$ cat config.mk
export PLATFORM = asap7
export DESIGN_NAME = gate_timebase_sel
export DESIGN_NICKNAME = d
export VERILOG_FILES = /design/src/rtl/gate_timebase_sel.sv
export SDC_FILE = /design/constraint.sdc
export NUM_CORES = 1
export LEC_CHECK = 0
export BUFFER_PORTS_ARGS = -buffer_cell BUFx2_ASAP7_75t_R
export CAP_MARGIN = 15
export CELL_PAD_IN_SITES_DETAIL_PLACEMENT = 1
export CELL_PAD_IN_SITES_GLOBAL_PLACEMENT = 1
export CORE_MARGIN = 1
export CORE_UTILIZATION = 30
export CORNER = BC
export DETAILED_ROUTE_END_ITERATION = 8
export PLACE_DENSITY = 0.74
export REMOVE_ABC_BUFFERS = 1
export SETUP_SLACK_MARGIN = 20.0
export SYNTH_ARGS = -nofsm -noshare
export SYNTH_HDL_FRONTEND = slang
export SYNTH_SLANG_ARGS = --single-unit
$ cat constraint.sdc
# times in ps, capacitances in fF
create_clock -name CP -period 180 [get_ports CP]
set_input_delay 9 -clock CP [delete_from_list [all_inputs] [get_ports CP]]
set_output_delay 9 -clock CP [all_outputs]
set_load 2 [all_outputs]
$ cat src/rtl/gate_timebase_sel.sv
// gate_timebase_sel: picks one of N_RANGES synchronous timebase square waves
// as the frequency-meter gate (Ctrl_CP). A range change is committed only at
// a glitch-free point. The old source's high phase is allowed to finish, and
// the new source must be low when it is taken over. Downstream logic gets a
// range-change strobe and a gate-rise strobe.
module gate_timebase_sel #(
    parameter int N_RANGES = 4,
    parameter int SEL_W    = 2,
    parameter int RST_SEL  = 0
) (
    input  logic                CP,
    input  logic                CR,
    input  logic [N_RANGES-1:0] Tick_in,
    input  logic [SEL_W-1:0]    F_sel,
    output logic                Ctrl_CP,
    output logic                Gate_rise,
    output logic                Range_chg,
    output logic                Sel_busy,
    output logic [SEL_W-1:0]    Sel_cur
);

    typedef enum logic [1:0] {
        RUN   = 2'd0,   // Ctrl_CP follows the committed source
        DRAIN = 2'd1,   // waiting for the old source's high phase to end
        ARM   = 2'd2    // gate held low, waiting for the new source to be low
    } state_t;

    localparam logic [SEL_W-1:0] LAST_IDX = SEL_W'(N_RANGES - 1);
    localparam logic [SEL_W-1:0] RST_IDX  = SEL_W'(RST_SEL);

    state_t           state_q, state_d;
    logic [SEL_W-1:0] sel_q, sel_d;
    logic [SEL_W-1:0] tgt_q, tgt_d;
    logic             ctrl_q, ctrl_d;
    logic             rise_q, rise_d;
    logic             chg_q, chg_d;
    logic             busy_q, busy_d;

    logic [SEL_W-1:0] req;
    logic             tick_cur;
    logic             tick_tgt;

    // Out-of-range requests are clamped to the fastest timebase.
    always_comb begin
        req = F_sel;
        if (F_sel > LAST_IDX) begin
            req = LAST_IDX;
        end
    end

    // Source mux written as a compare loop, so that any N_RANGES/SEL_W pairing
    // indexes cleanly. An index outside the valid range reads as low.
    always_comb begin
        tick_cur = 1'b0;
        tick_tgt = 1'b0;
        for (int i = 0; i < N_RANGES; i++) begin
            if (sel_q == SEL_W'(i)) begin
                tick_cur = Tick_in[i];
            end
            if (tgt_q == SEL_W'(i)) begin
                tick_tgt = Tick_in[i];
            end
        end
    end

    // Next-state and output logic of the switch FSM.
    always_comb begin
        state_d = state_q;
        sel_d   = sel_q;
        tgt_d   = tgt_q;
        ctrl_d  = ctrl_q;
        chg_d   = 1'b0;
        busy_d  = busy_q;

        case (state_q)
            RUN: begin
                ctrl_d = tick_cur;
                if (req != sel_q) begin
                    // The target is frozen here. Later F_sel moves wait for
                    // the next RUN cycle.
                    tgt_d  = req;
                    busy_d = 1'b1;
                    if (tick_cur) begin
                        state_d = DRAIN;
                    end else begin
                        ctrl_d  = 1'b0;
                        state_d = ARM;
                    end
                end
            end
            DRAIN: begin
                // Let the running gate phase complete; never truncate it.
                ctrl_d = tick_cur;
                if (!tick_cur) begin
                    ctrl_d  = 1'b0;
                    state_d = ARM;
                end
            end
            ARM: begin
                // Taking over only while the new source is low guarantees the
                // first gate phase on the new range is a whole one.
                ctrl_d = 1'b0;
                if (!tick_tgt) begin
                    sel_d   = tgt_q;
                    chg_d   = 1'b1;
                    busy_d  = 1'b0;
                    state_d = RUN;
                end
            end
            default: begin
                ctrl_d  = 1'b0;
                busy_d  = 1'b0;
                state_d = RUN;
            end
        endcase

        // Rise strobe is aligned with the registered gate it describes.
        rise_d = ctrl_d & ~ctrl_q;
    end

    // State and output registers. Reset overrides any switch in progress.
    always_ff @(posedge CP) begin
        if (CR) begin
            state_q <= RUN;
            sel_q   <= RST_IDX;
            tgt_q   <= RST_IDX;
            ctrl_q  <= 1'b0;
            rise_q  <= 1'b0;
            chg_q   <= 1'b0;
            busy_q  <= 1'b0;
        end else begin
            state_q <= state_d;
            sel_q   <= sel_d;
            tgt_q   <= tgt_d;
            ctrl_q  <= ctrl_d;
            rise_q  <= rise_d;
            chg_q   <= chg_d;
            busy_q  <= busy_d;
        end
    end

    assign Ctrl_CP   = ctrl_q;
    assign Gate_rise = rise_q;
    assign Range_chg = chg_q;
    assign Sel_busy  = busy_q;
    assign Sel_cur   = sel_q;

endmodule
==> results of run 1 <==
## critical path, stage by stage (launching register included)
cell	delay, ps
DFFHQNx1_ASAP7_75t_R	57
NAND2x1_ASAP7_75t_R	8
OA211x2_ASAP7_75t_R	27
OR4x2_ASAP7_75t_R	36
AOI21x1_ASAP7_75t_R	11
## placed cells by master, fill, tap and decap left out, drive strengths merged, types with 2 or more instances in the layout
cell type and n:
INV 13, AND2 3, NAND2 8, OA211 7, NOR2 5, XOR2 2
DFFHQN 10, BUF 20, OAI21 2
## routing by layer
| metal | part of all wire (%) | vias to the layer above | global-route usage [%] |
|---|---|---|---|
| M7 | 0 | - | 0 |
| M6 | 0 | 0 | 0 |
| M5 | 4.4 | 0 | 2.389 |
| M4 | 5.2 | 8 | 0.9182 |
| M3 | 51 | 20 | 8.221 |
| M2 | 38 | 305 | 7.293 |
| M1 | - | 232 | - |
## final timing paths
kind | from | endpoint | depth (start not counted)
min | CR | Range_chg$_SDFF_PP0_ | 3
max | Sel_cur[1]$_SDFFE_PP0P_ | state_q[0]$_SDFFE_PP0P_ | 4
max reg2reg | Sel_cur[1]$_SDFFE_PP0P_ | state_q[0]$_SDFFE_PP0P_ | 4
min reg2reg | Ctrl_CP$_SDFF_PP0_ | Gate_rise$_SDFF_PP0_ | 2
## cell families (layout without fill, tap and decap cells)
group                  count (synthesis)  in the layout  synth area share, %
AND/OR/NAND/NOR                       18             18                21.07
buffers and inverters                 16             33                11.49
AO/OA/AOI/OAI                         15             15                24.90
flip-flops                            10             10                38.31
XOR/XNOR                               2              2                4.215
## Yosys cell counts
| library cell | number | share of area (%) |
|---|---|---|
| AND2x2_ASAP7_75t_R | 3 | 3.4 |
| AO21x1_ASAP7_75t_R | 1 | 1.1 |
| AO32x1_ASAP7_75t_R | 1 | 1.5 |
| AO33x2_ASAP7_75t_R | 1 | 1.9 |
| AOI211x1_ASAP7_75t_R | 1 | 2.3 |
| AOI21x1_ASAP7_75t_R | 1 | 1.5 |
| AOI221x1_ASAP7_75t_R | 1 | 2.7 |
| BUFx2_ASAP7_75t_R | 2 | 1.9 |
| BUFx6f_ASAP7_75t_R | 1 | 1.9 |
| DFFHQNx1_ASAP7_75t_R | 10 | 38 |
| INVx1_ASAP7_75t_R | 12 | 6.9 |
| INVx2_ASAP7_75t_R | 1 | 0.77 |
| NAND2x1_ASAP7_75t_R | 8 | 9.2 |
| NOR2x1_ASAP7_75t_R | 5 | 5.7 |
| OA211x2_ASAP7_75t_R | 7 | 11 |
| OAI21x1_ASAP7_75t_R | 2 | 3.1 |
| OR2x2_ASAP7_75t_R | 1 | 1.1 |
| OR4x2_ASAP7_75t_R | 1 | 1.5 |
| XOR2x2_ASAP7_75t_R | 2 | 4.2 |
## timing repair
item	4_1_cts	5_1_grt
endpoints found under the hold margin	3	2
setup endpoints to repair	0	0
hold buffers	1	2
resized for setup	0	0
## layout make-up
cell class / instances / area (um^2)
Inverter: 13 / 0.5832
Multi-Input combinational cell: 35 / 3.820
Timing Repair Buffer: 16 / 1.166
Fill cell: 165 / 14.27
Clock buffer: 4 / 0.3353
Tap cell: 36 / 1.050
Sequential cell: 10 / 2.916
## power groups by stage
stage                     sequential, mW  combinational (mW)  clock (mW)
after floorplan                    0.175               0.143           0
after global placement             0.179               0.174           0
after detailed placement           0.180               0.175           0
after CTS                          0.177               0.177      0.0677
after global routing               0.179               0.185      0.0713
final                              0.176               0.176      0.0665
## state kept, by name, indices dropped and copies added (netlist names)
| signal | cells |
|---|---|
| Sel_cur | 2 |
| state_q | 2 |
| tgt_q | 2 |
| Ctrl_CP | 1 |
| Gate_rise | 1 |
| Range_chg | 1 |
| Sel_busy | 1 |
==> impl_table.tex, run 1 <==
\begin{tabular}{lr}
\hline
Metric & Value \\
\hline
\multicolumn{2}{l}{\textbf{Power and ir drop}} \\
Post-layout power & 0.4193 mW \\
Static leakage & between 5 and 6 nW \\
Proportion of power drawn by combinational gates & 42.1\% \\
Power density relative to cell area & 42480 nW/um\^{}2 \\
Share of total power in sequential cells & 42.1\% \\
Sw Share & 36.69\% \\
Sw Pwr & 0.1538 mW \\
Internal power & 0.2654 mW \\
Worst VDD drop & $\sim$8.4 mV \\
Clk pwr share & 15.9\% \\
\multicolumn{2}{l}{\textbf{Floorplan}} \\
Core region area & $\sim$24 um\^{}2 \\
Chip width & 7.036 um \\
Number of top-level pins & 14 \\
Area of the die & a little under 50 um\^{}2 \\
Vert. Die Dim & 7.036 um \\
\# rows & 18 \\
Initial cell density of the core & 31.52\% \\
\multicolumn{2}{l}{\textbf{Cells and area}} \\
Final nets & 87 \\
Final non-filler cell area & 9.871 um\^{}2 \\
Fraction of final layout cells with drive strength greater than 1 & 46.15\% \\
Area growth from synthesis to final layout & 29.69\% \\
Final non-filler cell total & 114 \\
Number of diodes & 0 \\
Core utilization of the finished layout & 40.88\% \\
\multicolumn{2}{l}{\textbf{GRT}} \\
Wire length of the first global-routing pass & 245 um \\
Vias in the first global route & slightly above 600 \\
Maximum number of pins on one net before global-route repair & 8 \\
GRT overflow & 0 \\
GRT Total Usage & 3.852\% \\
\multicolumn{2}{l}{\textbf{Drt}} \\
Number of design rule violations left after detail routing & 0 \\
Vias & 565 \\
Drt total wl & 135 um \\
Detailed-route wire length per cell & 1.184 um \\
WL M2 & 51 um \\
Wire length on M3 & 69 um \\
Post-route antenna net violation count & 0 \\
Detail-routed via count per cell & 4.956 \\
M4 layer wire length in the routed design & around 7 um \\
Initial drt markers & 15 \\
Number of iterations in the first detailed-routing pass & 2 \\
\multicolumn{2}{l}{\textbf{STA}} \\
Final TNS setup & 0 ps \\
Final cycle utilization of the critical path & 82.93\% \\
Unrepaired setup endpoints after global routing & no \\
Worst setup skew after layout & 2.095 ps \\
Final count of pins violating max slew & 0 \\
Worst hold margin & 7.627 ps \\
Final number of hold-violating endpoints & 0 \\
Transition time of the tightest slew-check pin & approximately 50 ps \\
Post-layout minimum cycle time & approximately 150 ps \\
Count of final setup violators & 0 \\
Maximum frequency from static timing analysis & $\sim$6700 MHz \\
Max-slew headroom at the worst pin & 84.80\% \\
Worst setup margin & 30.72 ps \\
\multicolumn{2}{l}{\textbf{Critical path}} \\
Critical Path Start Type & flip-flop \\
Arrival time at the worst endpoint & 170 ps \\
Class of the most critical setup path & reg2reg \\
Worst-path maximum fanout & 7 \\
Slack of the worst reg-to-reg path & 31 ps \\
Critical path endpoint category & flip-flop \\
Worst Path Required & 200 ps \\
\multicolumn{2}{l}{\textbf{Clock network}} \\
Clock latency on the worst-skew pair & 29 ps \\
TritonCTS clock tree & built \\
CTS clk-pin slew, worst paths & approximately 16 ps \\
Number of clock sinks & 10 \\
Htree depth & 1 \\
CTS Root Buffer Type & BUFx2\_ASAP7\_75t\_R \\
Setup Fix Bufs, Post-CTS & 0 \\
Inserted Clock Buffers & 3 \\
Maximum count of clock buffers along a single path & 2 \\
\multicolumn{2}{l}{\textbf{Placement}} \\
Routability Congestion & 0.4573 \\
Pre-CTS worst setup slack & 27.27 ps \\
DP Area & 9.317 um\^{}2 \\
Number of placed instances, taps included & roughly 110 \\
Post-DP HPWL & 105.2 um \\
IO buf count & 13 \\
\multicolumn{2}{l}{\textbf{Flow run}} \\
Max Cap Violations & 0 \\
\multicolumn{2}{l}{\textbf{Logic synthesis}} \\
Seq/Total Area, Yosys & 38.31\% \\
Number of register bits inferred by synthesis & 10 \\
Count of different cell masters after synthesis & 19 \\
Post-Synthesis Cell Area & 7.611 um\^{}2 \\
Gate Count Post-Synth & 61 \\
Syn Area/Cell & $\sim$0.12 um\^{}2 \\
Yosys warns & 1 \\
\multicolumn{2}{l}{\textbf{Run status}} \\
Result of the run & completed \\
\multicolumn{2}{l}{\textbf{Min path}} \\
Min-delay worst type & in2reg \\
\hline
\end{tabular}
(Power assumes the default switching activity.)
==> inputs of run 2 (changes only) <==
--- a/config.mk
+++ b/config.mk
@@ -13,7 +13,7 @@
 export CORE_UTILIZATION = 30
 export CORNER = BC
 export DETAILED_ROUTE_END_ITERATION = 8
-export PLACE_DENSITY = 0.74
+export PLACE_DENSITY = 0.76
 export REMOVE_ABC_BUFFERS = 1
 export SETUP_SLACK_MARGIN = 20.0
 export SYNTH_ARGS = -nofsm -noshare
==> constraint.sdc (replaced) <==
# times in ps, capacitances in fF
create_clock -name CP -period 130 [get_ports CP]
set_input_delay 6.5 -clock CP [delete_from_list [all_inputs] [get_ports CP]]
set_output_delay 6.5 -clock CP [all_outputs]
set_load 2 [all_outputs]
==> run 2 against run 1 <==
The run now ends with setup timing unresolved. Design area increased by 12%. First-iteration DRC count rose by 27%. Power rose by 60%. Combinational power is 94% higher. Sequential share of layout area decreased by 2.8 points. Cell count rose by 11%. Hold slack gained 2.6 ps. Flip-flop and latch count did not move. Clock skew down 0.21 ps. Core utilization rose by 5.0 points. Fmax rose by 6.4%.
==> impl_table.tex, run 2 (synthesis results as in run 1) <==
\begin{tabular}{lr}
\hline
Metric & Value \\
\hline
\multicolumn{2}{l}{\textbf{STA}} \\
Worst setup margin & -10.35 ps (was 30.72 ps) \\
Final count of pins violating max slew & 0 (unchanged) \\
Post-layout minimum cycle time & 140.4 ps (was 149.3 ps) \\
Worst setup skew after layout & 1.888 ps (was 2.095 ps) \\
Transition time of the tightest slew-check pin & 28.43 ps (was 48.62 ps) \\
Final number of hold-violating endpoints & 0 (unchanged) \\
Maximum frequency from static timing analysis & 7125 MHz (was 6699 MHz) \\
Final TNS setup & -42.56 ps (was 0 ps) \\
Count of final setup violators & 8 (was 0) \\
Unrepaired setup endpoints after global routing & yes (was no) \\
Max-slew headroom at the worst pin & 91.12\% (was 84.80\%) \\
Final cycle utilization of the critical path & 108.0\% (was 82.93\%) \\
\multicolumn{2}{l}{\textbf{Placement}} \\
DP Area & 9.929 um\^{}2 (was 9.317 um\^{}2) \\
Routability Congestion & 0.4573 (unchanged) \\
IO buf count & 13 (unchanged) \\
Number of placed instances, taps included & 114 (was 107) \\
Post-DP HPWL & 120.7 um (was 105.2 um) \\
\multicolumn{2}{l}{\textbf{Critical path}} \\
Source of the worst register-to-register timing path & Sel\_cur[1]\$\_SDFFE\_PP0P\_ (unchanged) \\
Worst Path Required & 152 ps (was 200 ps) \\
Capturing element of the worst setup path & state\_q[0]\$\_SDFFE\_PP0P\_ (unchanged) \\
Cell Chain, Critical Path & NAND2x1, OA211x2, OR4x2, AOI21x1 (unchanged) \\
Slack of the worst reg-to-reg path & -10 ps (was 31 ps) \\
Critical path endpoint category & flip-flop (unchanged) \\
Class of the most critical setup path & reg2reg (unchanged) \\
Master of the slowest instance on the critical path & DFFHQNx2\_ASAP7\_75t\_R (was DFFHQNx1\_ASAP7\_75t\_R) \\
Worst-path maximum fanout & 6 (was 7) \\
FF-to-FF End & state\_q[0]\$\_SDFFE\_PP0P\_ (unchanged) \\
Critical Path Start Type & flip-flop (unchanged) \\
Arrival time at the worst endpoint & 162 ps (was 170 ps) \\
Start point of the critical path & Sel\_cur[1]\$\_SDFFE\_PP0P\_ (unchanged) \\
Worst R2R Path Depth & 4 (unchanged) \\
Delay of the slowest critical-path stage & 51 ps (was 57 ps) \\
\multicolumn{2}{l}{\textbf{GRT}} \\
M2 track utilization from global routing & 9.159\% (was 7.293\%) \\
Global routing M4 resource utilization & 0.8347\% (was 0.9182\%) \\
GRT Total Usage & 4.260\% (was 3.852\%) \\
GRT overflow & 0 (unchanged) \\
Maximum number of pins on one net before global-route repair & 7 (was 8) \\
Wire length of the first global-routing pass & 267 um (was 245 um) \\
GRT M3 Usage & 7.900\% (was 8.221\%) \\
Vias in the first global route & 641 (was 607) \\
Most Crowded Layer GR & M2 (was M3) \\
\multicolumn{2}{l}{\textbf{Floorplan}} \\
Area of the die & 49.51 um\^{}2 (unchanged) \\
Chip width & 7.036 um (unchanged) \\
Core region area & 24.14 um\^{}2 (unchanged) \\
Vert. Die Dim & 7.036 um (unchanged) \\
\# rows & 18 (unchanged) \\
Initial cell density of the core & 31.52\% (unchanged) \\
Number of top-level pins & 14 (unchanged) \\
\multicolumn{2}{l}{\textbf{Cells and area}} \\
Area growth from synthesis to final layout & 45.40\% (was 29.69\%) \\
Number of diodes & 0 (unchanged) \\
Final non-filler cell area & 11.07 um\^{}2 (was 9.871 um\^{}2) \\
FF/Latch Area & 2.960 um\^{}2 (was 2.916 um\^{}2) \\
Area of the multi-input gates & 3.893 um\^{}2 (was 3.820 um\^{}2) \\
Final non-filler cell total & 126 (was 114) \\
Fraction of final layout cells with drive strength greater than 1 & 58.89\% (was 46.15\%) \\
Commonest cells after routing, fill and taps aside & BUFx2\_ASAP7\_75t\_R (18), BUFx3\_ASAP7\_75t\_R (13), INVx1\_ASAP7\_75t\_R (11) (was BUFx2\_ASAP7\_75t\_R (19), INVx1\_ASAP7\_75t\_R (12), DFFHQNx1\_ASAP7\_75t\_R (10)) \\
Filler instances & 172 (was 165) \\
Leading cell type in the layout, fill and taps excluded & BUFx2\_ASAP7\_75t\_R (unchanged) \\
Final nets & 99 (was 87) \\
\multicolumn{2}{l}{\textbf{Power and ir drop}} \\
Sw Share & 35.03\% (was 36.69\%) \\
Internal power & 0.4357 mW (was 0.2654 mW) \\
Clk pwr share & 14.1\% (was 15.9\%) \\
Static leakage & 6.827 nW (was 5.368 nW) \\
Proportion of power drawn by combinational gates & 50.9\% (was 42.1\%) \\
Share of total power in sequential cells & 35.0\% (was 42.1\%) \\
Worst VDD drop & 12.31 mV (was 8.381 mV) \\
Power density relative to cell area & 60610 nW/um\^{}2 (was 42480 nW/um\^{}2) \\
Sw Pwr & 0.2350 mW (was 0.1538 mW) \\
\multicolumn{2}{l}{\textbf{Clock network}} \\
Htree depth & 1 (unchanged) \\
Clock latency on the worst-skew pair & 30 ps (was 29 ps) \\
Number of clock sinks & 10 (unchanged) \\
CTS clk-pin slew, worst paths & 15 ps (was 16 ps) \\
Inserted Clock Buffers & 3 (unchanged) \\
TritonCTS clock tree & built (unchanged) \\
Maximum count of clock buffers along a single path & 2 (unchanged) \\
CTS Root Buffer Type & BUFx2\_ASAP7\_75t\_R (unchanged) \\
\multicolumn{2}{l}{\textbf{Drt}} \\
Post-route antenna net violation count & 0 (unchanged) \\
Vias & 627 (was 565) \\
Detail-routed via count per cell & 4.976 (was 4.956) \\
Detailed-route wire length per cell & 1.206 um (was 1.184 um) \\
Number of iterations in the first detailed-routing pass & 2 (unchanged) \\
Drt total wl & 152 um (was 135 um) \\
Number of design rule violations left after detail routing & 0 (unchanged) \\
Initial drt markers & 19 (was 15) \\
\multicolumn{2}{l}{\textbf{Flow run}} \\
Max Cap Violations & 0 (unchanged) \\
\multicolumn{2}{l}{\textbf{Min path}} \\
Min-delay worst type & in2reg (unchanged) \\
\multicolumn{2}{l}{\textbf{Run status}} \\
Failing checks & setup timing \\
Result of the run & complete, but fails checks (was completed) \\
\hline
\end{tabular}
==> run 2: worst max-delay path, delay by kind of cell, from the launching register on <==
| kind | cells | cell delay, ps |
|---|---|---|
| DFF | 1 | 51 |
| and+or+nand+nor | 2 | 44 |
| AOI/OAI and AO/OA | 2 | 37 |
==> run 2: final cells by class <==
| class | instances | share of cell area [%] |
|---|---|---|
| clock buffer | 4 | 3.030 |
| multi-input combinational | 35 | 35.18 |
| inverter | 13 | 5.402 |
| timing repair buffer | 28 | 20.16 |
| tap | 36 | 9.486 |
| sequential | 10 | 26.75 |
==> run 2: worst min path at each step <==
stage	cells after the start	start	to
floorplan	1	CR	Sel_cur[1]$_SDFFE_PP0P_
global placement	2	CR	Sel_cur[1]$_SDFFE_PP0P_
detailed placement	2	CR	Sel_cur[1]$_SDFFE_PP0P_
CTS	2	F_sel[1]	tgt_q[1]$_SDFFE_PP0P_
global route	3	F_sel[0]	tgt_q[0]$_SDFFE_PP0P_
finish	3	F_sel[0]	tgt_q[0]$_SDFFE_PP0P_
==> run 2: what timing repair did <==
action                     CTS  global route
setup buffers                2             2
cloned                       0             0
hold endpoints to repair     4             1
setup endpoints to repair   12            13
pin swaps                    7             9
hold buffers                 3             1
resized for setup            7             1
==> run 2: per-stage QoR <==
stage	total power [mW]	hold WS [ps]	worst slack, ps	util (%)
after floorplan	0.4402	1.765	-17.78	-
after global placement	0.5337	24.61	-19.07	41.12
after detailed placement	0.5386	24.16	-21.98	41.12
after CTS	0.6541	0.6538	-10.19	44.75
after global routing	0.6935	9.094	-14.93	45.83
final	0.6707	10.23	-10.35	45.83
==> run 2: per-layer routing <==
layer  wire length, um  share of wire [%]  vias up
M1                   -                  -      256
M2                  64                 42      332
M3                  69                 45       29
M4                   8                5.3       10
M5                  10                6.6        0
M6                   0                  0        0
M7                   0                  0        -
==> run 2: power by group through the flow <==
stage	Clock (mW)	Combinational [mW]	Sequential, mW
floorplan	0	0.197	0.243
global placement	0	0.294	0.239
detailed placement	0	0.299	0.240
CTS	0.0946	0.323	0.236
global route	0.0984	0.356	0.239
finish	0.0945	0.341	0.235
==> inputs of run 3 (changes only) <==
--- a/config.mk
+++ b/config.mk
@@ -5,15 +5,15 @@
 export SDC_FILE = /design/constraint.sdc
 export NUM_CORES = 1
 export LEC_CHECK = 0
-export BUFFER_PORTS_ARGS = -buffer_cell BUFx2_ASAP7_75t_R
 export CAP_MARGIN = 15
 export CELL_PAD_IN_SITES_DETAIL_PLACEMENT = 1
 export CELL_PAD_IN_SITES_GLOBAL_PLACEMENT = 1
 export CORE_MARGIN = 1
-export CORE_UTILIZATION = 30
+export CORE_UTILIZATION = 40
 export CORNER = BC
 export DETAILED_ROUTE_END_ITERATION = 8
-export PLACE_DENSITY = 0.76
+export DONT_BUFFER_PORTS = 1
+export PLACE_DENSITY = 0.84
 export REMOVE_ABC_BUFFERS = 1
 export SETUP_SLACK_MARGIN = 20.0
 export SYNTH_ARGS = -nofsm -noshare
==> run 3 against run 2 <==
The flow finishes with violations (hold timing, setup timing). First-iteration DRC count decreased by 37%. Via count increased by 0.64%. Die area decreased by 18%. Design area is 5.8% lower. Cell count decreased by 12%. Sequential power grew 2%. Global-route usage is 1.5 points higher.
==> impl_table.tex, run 3 (synthesis results as in run 1) <==
\begin{tabular}{lr}
\hline
Metric & Value \\
\hline
\multicolumn{2}{l}{\textbf{GRT}} \\
GRT Total Usage & 5.713\% (was 4.260\%) \\
Vias in the first global route & 624 (was 641) \\
Maximum number of pins on one net before global-route repair & 8 (was 7) \\
GRT overflow & 0 (unchanged) \\
Wire length of the first global-routing pass & 285 um (was 267 um) \\
\multicolumn{2}{l}{\textbf{Drt}} \\
Post-route antenna net violation count & 0 (unchanged) \\
Detail-routed via count per cell & 5.685 (was 4.976) \\
Drt total wl & 185 um (was 152 um) \\
Initial drt markers & 12 (was 19) \\
Vias & 631 (was 627) \\
Detailed-route wire length per cell & 1.667 um (was 1.206 um) \\
Number of iterations in the first detailed-routing pass & 2 (unchanged) \\
Number of design rule violations left after detail routing & 0 (unchanged) \\
\multicolumn{2}{l}{\textbf{STA}} \\
Final count of pins violating max slew & 0 (unchanged) \\
Max-slew headroom at the worst pin & 89.40\% (was 91.12\%) \\
Final number of hold-violating endpoints & 8 (was 0) \\
Post-layout minimum cycle time & 146.6 ps (was 140.4 ps) \\
Unrepaired setup endpoints after global routing & yes (unchanged) \\
Transition time of the tightest slew-check pin & 33.92 ps (was 28.43 ps) \\
Final TNS setup & -76.50 ps (was -42.56 ps) \\
Worst setup skew after layout & 2.261 ps (was 1.888 ps) \\
Count of final setup violators & 9 (was 8) \\
Worst setup margin & -16.59 ps (was -10.35 ps) \\
Maximum frequency from static timing analysis & 6822 MHz (was 7125 MHz) \\
Worst hold margin & -28.29 ps (was 10.23 ps) \\
Final cycle utilization of the critical path & 112.8\% (was 108.0\%) \\
\multicolumn{2}{l}{\textbf{Clock network}} \\
Inserted Clock Buffers & 3 (unchanged) \\
CTS Root Buffer Type & BUFx2\_ASAP7\_75t\_R (unchanged) \\
TritonCTS clock tree & built (unchanged) \\
Maximum count of clock buffers along a single path & 2 (unchanged) \\
Htree depth & 1 (unchanged) \\
CTS clk-pin slew, worst paths & 17 ps (was 15 ps) \\
Clock latency on the worst-skew pair & 30 ps (about the same) \\
Hold Buf Count CTS & 6 (was 3) \\
Number of clock sinks & 10 (unchanged) \\
\multicolumn{2}{l}{\textbf{Critical path}} \\
Delay of the slowest critical-path stage & 52 ps (was 51 ps) \\
Source of the worst register-to-register timing path & Sel\_cur[1]\$\_SDFFE\_PP0P\_ (unchanged) \\
Kind of cell adding the most delay to the critical path & flip-flops (unchanged) \\
Arrival time at the worst endpoint & 167 ps (was 162 ps) \\
Crit path buffers/inverters & 0 (unchanged) \\
Worst Path Required & 151 ps (was 152 ps) \\
Critical path endpoint category & flip-flop (unchanged) \\
Cell Chain, Critical Path & NAND2x1, OA211x2, OR4x2, AOI21x1 (unchanged) \\
Worst-path maximum fanout & 6 (unchanged) \\
Critical Path Start Type & flip-flop (unchanged) \\
FF-to-FF End & state\_q[0]\$\_SDFFE\_PP0P\_ (unchanged) \\
Master of the slowest instance on the critical path & DFFHQNx2\_ASAP7\_75t\_R (unchanged) \\
Worst R2R Path Depth & 4 (unchanged) \\
Slack of the worst reg-to-reg path & -17 ps (was -10 ps) \\
Class of the most critical setup path & reg2reg (unchanged) \\
\multicolumn{2}{l}{\textbf{Cells and area}} \\
Area growth from synthesis to final layout & 36.97\% (was 45.40\%) \\
Final non-filler cell area & 10.42 um\^{}2 (was 11.07 um\^{}2) \\
Final nets & 90 (was 99) \\
Leading cell type in the layout, fill and taps excluded & INVx1\_ASAP7\_75t\_R (was BUFx2\_ASAP7\_75t\_R) \\
Fraction of final layout cells with drive strength greater than 1 & 53.09\% (was 58.89\%) \\
Commonest cells after routing, fill and taps aside & INVx1\_ASAP7\_75t\_R (11), BUFx3\_ASAP7\_75t\_R (10), BUFx2\_ASAP7\_75t\_R (9) (was BUFx2\_ASAP7\_75t\_R (18), BUFx3\_ASAP7\_75t\_R (13), INVx1\_ASAP7\_75t\_R (11)) \\
Final non-filler cell total & 111 (was 126) \\
Number of diodes & 0 (unchanged) \\
Filler instances & 141 (was 172) \\
\multicolumn{2}{l}{\textbf{Placement}} \\
Routability Congestion & 0.4580 (was 0.4573) \\
DP Area & 9.069 um\^{}2 (was 9.929 um\^{}2) \\
Post-DP HPWL & 113.8 um (was 120.7 um) \\
Pre-CTS worst setup slack & -16.49 ps (was -21.98 ps) \\
IO buf count & 0 (was 13) \\
Number of placed instances, taps included & 98 (was 114) \\
\multicolumn{2}{l}{\textbf{Floorplan}} \\
Area of the die & 40.46 um\^{}2 (was 49.51 um\^{}2) \\
\# rows & 15 (was 18) \\
Vert. Die Dim & 6.361 um (was 7.036 um) \\
Core region area & 17.50 um\^{}2 (was 24.14 um\^{}2) \\
Number of top-level pins & 14 (unchanged) \\
Chip width & 6.361 um (was 7.036 um) \\
Initial cell density of the core & 43.50\% (was 31.52\%) \\
\multicolumn{2}{l}{\textbf{Run status}} \\
Failing checks & hold timing, setup timing (was setup timing) \\
Result of the run & complete, but fails checks (unchanged) \\
\multicolumn{2}{l}{\textbf{Min path}} \\
Startpoint of the most critical hold path & CR (was F\_sel[0]) \\
End point of the worst hold path & Sel\_cur[0]\$\_SDFFE\_PP0P\_ (was tgt\_q[0]\$\_SDFFE\_PP0P\_) \\
Hold path depth & 1 (was 3) \\
Min-delay worst type & in2reg (unchanged) \\
\multicolumn{2}{l}{\textbf{Power and ir drop}} \\
Worst VDD drop & 14.87 mV (was 12.31 mV) \\
Post-layout power & 0.6638 mW (was 0.6707 mW) \\
Static leakage & 6.796 nW (was 6.827 nW) \\
Power density relative to cell area & 63680 nW/um\^{}2 (was 60610 nW/um\^{}2) \\
\multicolumn{2}{l}{\textbf{Flow run}} \\
Max Cap Violations & 0 (unchanged) \\
\hline
\end{tabular}
[run 3: changes by cell type in the layout (fill, tap and decap cells not counted)]
cell                  change
DFFHQNx2_ASAP7_75t_R      -1
BUFx3_ASAP7_75t_R         -3
INVx4_ASAP7_75t_R         +1
INVx2_ASAP7_75t_R         -1
BUFx6f_ASAP7_75t_R        +3
DFFHQNx1_ASAP7_75t_R      +1
BUFx2_ASAP7_75t_R         -9
[run 3: final cells by class]
cell class	count	area, um^2	area share [%]
multi-input cells	35	3.893	37.34
flip-flops and latches	10	2.945	28.25
repair buffers	19	1.750	16.78
well taps	30	0.8748	8.392
inverters	13	0.6269	6.014
clock buffers	4	0.3353	3.217
[run 3: worst register-to-register path, stage delays in order, from the launching register on]
cell	delay (ps)
DFFHQNx2_ASAP7_75t_R	52
NAND2x1_ASAP7_75t_R	9
OA211x2_ASAP7_75t_R	29
OR4x2_ASAP7_75t_R	36
AOI21x1_ASAP7_75t_R	11
[run 3: worst max path at each step]
stage          slack [ps]  cells after the start               startpoint                      end
2_1_floorplan         -18                      4  Sel_cur[1]$_SDFFE_PP0P_  state_q[1]$_SDFFE_PP0P_
6_report              -17                      4  Sel_cur[1]$_SDFFE_PP0P_  state_q[0]$_SDFFE_PP0P_
4_1_cts               -11                      3  Sel_cur[0]$_SDFFE_PP0P_  state_q[0]$_SDFFE_PP0P_
5_1_grt               -20                      4  Sel_cur[1]$_SDFFE_PP0P_  state_q[0]$_SDFFE_PP0P_
3_5_place_dp          -16                      4  Sel_cur[1]$_SDFFE_PP0P_    tgt_q[0]$_SDFFE_PP0P_
3_3_place_gp          -16                      4  Sel_cur[1]$_SDFFE_PP0P_    tgt_q[1]$_SDFFE_PP0P_
[run 3: routing by layer]
layer  routed length [um]  track usage, %  vias up
M1                      -               -      238
M2                     62           10.27      338
M3                     98           12.10       39
M4                     14           2.857       16
M5                     10           2.607        0
M6                      0               0        0
M7                      0               0        -
[run 3: power by group]
part | internal (mW) | switching, mW
logic | 0.184 | 0.148
registers | 0.194 | 0.0452
clock network | 0.0494 | 0.0441
total | 0.427 | 0.237
[run 3: per-stage QoR]
| step | util, % | hold slack (ps) |
|---|---|---|
| final | 59.58 | -28.29 |
| after global routing | 59.58 | -30.33 |
| after CTS | 58.25 | -28.64 |
| after detailed placement | 51.83 | 3.871 |
| after global placement | 51.83 | 3.797 |
| after floorplan | - | 1.765 |
[run 3: repair_timing]
item | CTS | global route
endpoints found under the hold margin | 10 | 8
setup buffers | 2 | 1
resized for setup | 6 | 4
pin swaps | 15 | 6
setup endpoints to repair | 12 | 12
